## src/rtl/lsu_pkg.sv

```systemverilog
// Shared types for the load/store scheduler: the queued memory-op record
// and the issue FSM state encoding.
package lsu_pkg;

    localparam int LSU_DATA_WIDTH = 32;
    localparam int LSU_ROB_WIDTH  = 4;
    localparam int LSU_PREG_WIDTH = 7;

    typedef struct packed {
        logic                      is_store;
        logic [LSU_DATA_WIDTH-1:0] base;
        logic [LSU_DATA_WIDTH-1:0] offset;
        logic [LSU_DATA_WIDTH-1:0] sdata;
        logic [LSU_PREG_WIDTH-1:0] prd;
        logic [LSU_ROB_WIDTH-1:0]  rob_tag;
    } mem_op_t;

    typedef enum logic {
        ST_RUN        = 1'b0,
        ST_STORE_WAIT = 1'b1
    } lsu_state_e;

endpackage

```

## src/rtl/lsu_op_fifo.sv

```systemverilog
// In-order circular FIFO of memory ops with occupancy count. Pointers wrap
// naturally because DEPTH is a power of two. Payload storage is never reset.
module lsu_op_fifo
    import lsu_pkg::*;
#(
    parameter int DEPTH = 4
) (
    input  logic                   clk,
    input  logic                   reset,
    input  logic                   flush,
    input  logic                   push,
    input  mem_op_t                push_op,
    input  logic                   pop,
    output mem_op_t                head_op,
    output logic [$clog2(DEPTH):0] count
);

    localparam int PTR_W = $clog2(DEPTH);
    localparam int CNT_W = $clog2(DEPTH) + 1;

    mem_op_t            mem [DEPTH];
    logic [PTR_W-1:0]   head_ptr;
    logic [PTR_W-1:0]   tail_ptr;

    // Pointer and occupancy bookkeeping; flush empties the queue like reset.
    always_ff @(posedge clk) begin
        if (reset || flush) begin
            head_ptr <= '0;
            tail_ptr <= '0;
            count    <= '0;
        end else begin
            if (push) tail_ptr <= tail_ptr + 1'b1;
            if (pop)  head_ptr <= head_ptr + 1'b1;
            count <= count + CNT_W'(push) - CNT_W'(pop);
        end
    end

    // Payload write at the tail; the caller never pushes when full.
    always_ff @(posedge clk) begin
        if (push) mem[tail_ptr] <= push_op;
    end

    assign head_op = mem[head_ptr];

endmodule

```

## src/rtl/lsu_scheduler.sv

```systemverilog
// Memory-op scheduler: queues dispatched loads/stores, issues them to the LSU
// in strict program order, holds stores until they reach the ROB head, and
// tracks which in-flight loads were killed by a flush.
module lsu_scheduler
    import lsu_pkg::*;
#(
    parameter int DATA_WIDTH = 32,
    parameter int ROB_WIDTH  = 4,
    parameter int PREG_WIDTH = 7,
    parameter int DEPTH      = 4
) (
    input  logic                   clk,
    input  logic                   reset,
    input  logic                   i_enq_valid,
    output logic                   o_enq_ready,
    input  logic                   i_enq_is_store,
    input  logic [DATA_WIDTH-1:0]  i_enq_base,
    input  logic [DATA_WIDTH-1:0]  i_enq_offset,
    input  logic [DATA_WIDTH-1:0]  i_enq_sdata,
    input  logic [PREG_WIDTH-1:0]  i_enq_prd,
    input  logic [ROB_WIDTH-1:0]   i_enq_rob_tag,
    input  logic [ROB_WIDTH-1:0]   i_rob_head,
    input  logic                   i_flush,
    output logic                   o_lsu_valid,
    output logic                   o_lsu_is_store,
    output logic [DATA_WIDTH-1:0]  o_lsu_base,
    output logic [DATA_WIDTH-1:0]  o_lsu_offset,
    output logic [DATA_WIDTH-1:0]  o_lsu_sdata,
    output logic [PREG_WIDTH-1:0]  o_lsu_prd,
    output logic [ROB_WIDTH-1:0]   o_lsu_rob_tag,
    input  logic                   i_lsu_wb_valid,
    output logic                   o_wb_valid,
    output logic [$clog2(DEPTH):0] o_count,
    output logic [1:0]             o_inflight
);

    localparam int CNT_W = $clog2(DEPTH) + 1;

    mem_op_t          enq_op;
    mem_op_t          head_op;
    logic [CNT_W-1:0] count;
    logic             enq_fire;
    logic             empty;
    logic             tag_match;
    logic             issue;
    lsu_state_e       state;

    logic             vld_p1, vld_p2;
    logic             st_p1;
    logic             kill_p1, kill_p2;

    assign o_enq_ready = (count != CNT_W'(DEPTH)) && !i_flush;
    assign enq_fire    = i_enq_valid && o_enq_ready;
    assign empty       = (count == '0);
    assign tag_match   = (head_op.rob_tag == i_rob_head);

    // Pack the dispatched operands into a queue record.
    always_comb begin
        enq_op          = '0;
        enq_op.is_store = i_enq_is_store;
        enq_op.base     = i_enq_base;
        enq_op.offset   = i_enq_offset;
        enq_op.sdata    = i_enq_sdata;
        enq_op.prd      = i_enq_prd;
        enq_op.rob_tag  = i_enq_rob_tag;
    end

    lsu_op_fifo #(
        .DEPTH   (DEPTH)
    ) u_fifo (
        .clk     (clk),
        .reset   (reset),
        .flush   (i_flush),
        .push    (enq_fire),
        .push_op (enq_op),
        .pop     (issue),
        .head_op (head_op),
        .count   (count)
    );

    // Issue decision from the head entry; in STORE_WAIT the head is the
    // waiting store, so only the ROB-head match matters.
    always_comb begin
        issue = 1'b0;
        if (!i_flush && !empty) begin
            if (state == ST_STORE_WAIT) issue = tag_match;
            else                        issue = !head_op.is_store || tag_match;
        end
    end

    // Store-wait FSM: park when a store reaches the head before it is the
    // oldest ROB entry, resume once it is.
    always_ff @(posedge clk) begin
        if (reset || i_flush) begin
            state <= ST_RUN;
        end else begin
            case (state)
                ST_RUN:
                    if (!empty && head_op.is_store && !tag_match) state <= ST_STORE_WAIT;
                ST_STORE_WAIT:
                    if (tag_match) state <= ST_RUN;
                default:
                    state <= ST_RUN;
            endcase
        end
    end

    // Kill tracking aligned with the two LSU stages. A fresh issue never
    // coincides with a flush, so stage 1 enters un-killed; a flush marks
    // in-flight loads only, since issued stores are already committed.
    always_ff @(posedge clk) begin
        if (reset) begin
            vld_p1  <= 1'b0;
            st_p1   <= 1'b0;
            kill_p1 <= 1'b0;
            vld_p2  <= 1'b0;
            kill_p2 <= 1'b0;
        end else begin
            // issue -> LSU stage 1
            vld_p1  <= issue;
            st_p1   <= issue && head_op.is_store;
            kill_p1 <= 1'b0;
            // LSU stage 1 -> LSU stage 2 (writeback)
            vld_p2  <= vld_p1;
            kill_p2 <= vld_p1 && !st_p1 && (kill_p1 || i_flush);
        end
    end

    assign o_lsu_valid    = issue;
    assign o_lsu_is_store = head_op.is_store;
    assign o_lsu_base     = head_op.base;
    assign o_lsu_offset   = head_op.offset;
    assign o_lsu_sdata    = head_op.sdata;
    assign o_lsu_prd      = head_op.prd;
    assign o_lsu_rob_tag  = head_op.rob_tag;

    assign o_wb_valid = i_lsu_wb_valid && !kill_p2;
    assign o_count    = count;
    assign o_inflight = {1'b0, vld_p1} + {1'b0, vld_p2};

endmodule

```

## config.mk

```make
export PLATFORM = asap7
export DESIGN_NAME = lsu_scheduler
export DESIGN_NICKNAME = d
export VERILOG_FILES = /design/src/rtl/lsu_pkg.sv /design/src/rtl/lsu_op_fifo.sv /design/src/rtl/lsu_scheduler.sv
export SDC_FILE = /design/constraint.sdc
export NUM_CORES = 1
export LEC_CHECK = 0
export ABC_AREA = 1
export BUFFER_PORTS_ARGS = -buffer_cell BUFx4_ASAP7_75t_R
export CAP_MARGIN = 40
export CORE_ASPECT_RATIO = 1.4
export CORE_MARGIN = 1.2
export CORE_UTILIZATION = 55
export CORNER = BC
export CTS_CLUSTER_DIAMETER = 20
export DETAILED_ROUTE_END_ITERATION = 12
export PLACE_DENSITY = 0.83
export RECOVER_POWER = 25
export SLEW_MARGIN = 20
export SYNTH_ARGS = -nofsm -noshare
export SYNTH_HDL_FRONTEND = slang
export SYNTH_SLANG_ARGS = --single-unit
```

## constraint.sdc

```tcl
# times in ps, capacitances in fF
create_clock -name clk -period 485 [get_ports clk]
set_input_delay 72.75 -clock clk [delete_from_list [all_inputs] [get_ports clk]]
set_output_delay 72.75 -clock clk [all_outputs]
set_load 1 [all_outputs]
```

==> impl_metrics.toml <==
[clock_tree]
cts_resized = 0
root_buffer = "BUFx8"
max-clock-path-buffers = 3
cts_sinks = 446
post-cts-setup-buffers = 0
path_clk_slew_ps = 18
cts.htree.levels = 1
numCtsBuffers = 21
clk_latency_ps = 71
cts_tree = "done"
cts_hold_buf = 0

[sta]
finalSetupViolations = 0
post-route-min-period_ps = 450
slew-limit-headroom_pct = 0.252
maxSlewViolCount = 0
max_freq_mhz = 2220
fin_worst_skew_ps = 8.86
post-route-period-util_pct = 92.9
hold_viol = 0
fin_setup_tns_ps = 0
rsz0062_at_grt = "no"
tightest_slew_ps = 319
hold_ws_ps = 13.1

[routing]
drt-pass1-iter-count = 4
drc = 0
wl_mm = 5.49
drt.antenna.violating_nets = 0
num_vias = 18700
detail_route.wl_per_cell_um = 2.19
avgViaCountPerCell = 7.47
dr.first_iter.drc_count = 444

[yosys]
avgSynthCellArea_um2 = 0.129
synthDistinctLibCells = 27
ys_seq_elements = 446
ys_warn_count = 1
synth_fp_nets = 2289
yosys_most_used_dff = "DFFHQNx1"
ys_seq_area_share_pct = 46.3
syn_inst = 2171
async_reset_ff_share_pct = 0
synthesis.area_um2 = 281

[die]
die_area_um2 = 626
die_h_um = 29.1
start_util_pct = 55.8
rows = 98
io_pins = 233
core-area_um2 = 503
chipWidth_um = 21.5

[power_and_ir_drop]
p_leak_nw = 188
ir_worst_vdd_mv = 4.06
pwr_density_cell_nw_per_um2 = 11300
total_power_mw = 3.50

[final_layout]
most-common-layout-cells = "AO21x1 (848), NOR2x1 (462), DFFHQNx1 (444)"
final_common_cell = "AO21x1"
diodes = 0
utilization_pct = 61.4
nNetsFinal = 2415
drive_gt1_share_pct = 14.5
syn_to_final_growth_pct = 9.97
fin_area_um2 = 309

[critical_path]
crit_type = "flip-flop to primary output"
critPathLaunchType = "flip-flop"
worstPathRequired_ps = 412
cp-end-kind = "primary output"
worstPathCellList = "INVx4, BUFx6f, AO21x1, AO21x1, NAND2x1, BUFx4"
slowest_stage = "DFFHQNx3"
path_max_fanout = 59
crit_path_frequent_cell = "AO21x1"
critical_path.max_stage_delay_ps = 83
crit_family = "buffers and inverters"
cp.arrival_ps = 378
path_buf_inv = 3

[global_routing]
grt-ovfl-total = 0
grt_pass1_wl_mm = 8.76
grt_pass1_vias = 17800
grt_max_degree = 88
grt_usage_pct = 10.2

[place]
dpl-instance-area_um2 = 301
numPortBuffers = 232
place_congestion = 0.557
dpl.hpwl_mm = 3.58

[hold_path]
hp-class = "input port to flip-flop"

[run_status]
status = "complete, but fails checks"
failed_checks = "capacitance limit"

[run]
maxCapViolCount = 1
==> cell type report <==
type                            count  area, um^2
Clock inverter                      9        1.08
Tap cell                          196        5.72
Inverter                           40        1.85
Timing Repair Buffer              271        27.7
Multi-Input combinational cell   1517         135
Clock buffer                       28        7.45
Fill cell                        2432         194
Sequential cell                   446         130
==> per-layer routing <==
layer	vias to the layer above	track usage (%)	wire length, um
M2	10100	23.8	2050
M4	127	2.61	591
M6	0	0	0
M5	0	1.81	127
M1	7477	-	-
M3	1029	21.5	2730
M7	-	0	0
==> cells by family (layout without fill, tap and decap cells) <==
family | Yosys count | after routing | share of synthesized area, %
XOR/XNOR | 5 | 5 | 0.286
buffers and inverters | 208 | 348 | 5.52
AND/OR/NAND/NOR | 615 | 615 | 19.4
flip-flops | 446 | 446 | 46.3
AO/OA/AOI/OAI | 896 | 896 | 28.4
adder cells (fa/ha/maj) | 1 | 1 | 0.0727
==> stage by stage <==
step	instances	setup WS [ps]
floorplan	2171	209
global placement	2470	121
detailed placement	2470	116
CTS	2507	45.4
global route	2507	32.8
finish	2507	34.6
==> synth_stat cells, types with 2 or more instances <==
| cell type | n | area (um^2) |
|---|---|---|
| BUFx6f | 8 | 1.17 |
| BUFx4f | 11 | 1.28 |
| BUFx2 | 125 | 9.11 |
| AOI21x1 | 19 | 2.22 |
| NAND2x1 | 127 | 11.1 |
| INVx2 | 2 | 0.117 |
| OAI21x1 | 22 | 2.57 |
| BUFx3 | 24 | 2.10 |
| AND3x1 | 9 | 0.787 |
| INVx1 | 36 | 1.57 |
| DFFHQNx1 | 446 | 130 |
| NOR2x2 | 5 | 0.729 |
| OA21x2 | 6 | 0.612 |
| XOR2x2 | 5 | 0.802 |
| NOR3x1 | 2 | 0.321 |
| NOR2x1 | 460 | 40.2 |
| AO21x1 | 848 | 74.2 |
| AND2x2 | 7 | 0.612 |
==> where the power goes <==
| group | internal (mW) | switching [mW] |
|---|---|---|
| combinational | 0.451 | 0.281 |
| clock | 0.446 | 0.478 |
| sequential | 1.70 | 0.142 |
==> worst paths after layout <==
check	start	endpoint	slack [ps]	depth (start not counted)
worst min-delay path	reset	vld_p2$_SDFF_PP0_	13	2
worst max-delay path	flip-flop	o_lsu_base[0]	35	6
worst max register to register	u_fifo.count[1]$_SDFF_PP0_	u_fifo.mem[2][14]$_DFFE_PP_	84	9
worst min register to register	st_p1$_SDFF_PP0_	kill_p2$_SDFF_PP0_	31	1
==> state kept, by name (all words and copies together), names as in the netlist, named ones only <==
register / flops
u_fifo.tail_ptr: 2
u_fifo.mem: 432
state: 1
u_fifo.count: 3
u_fifo.head_ptr: 2
vld_p1: 1
st_p1: 1
vld_p2: 1
kill_p2: 1
Note: power is estimated with default switching activity, not from simulation.
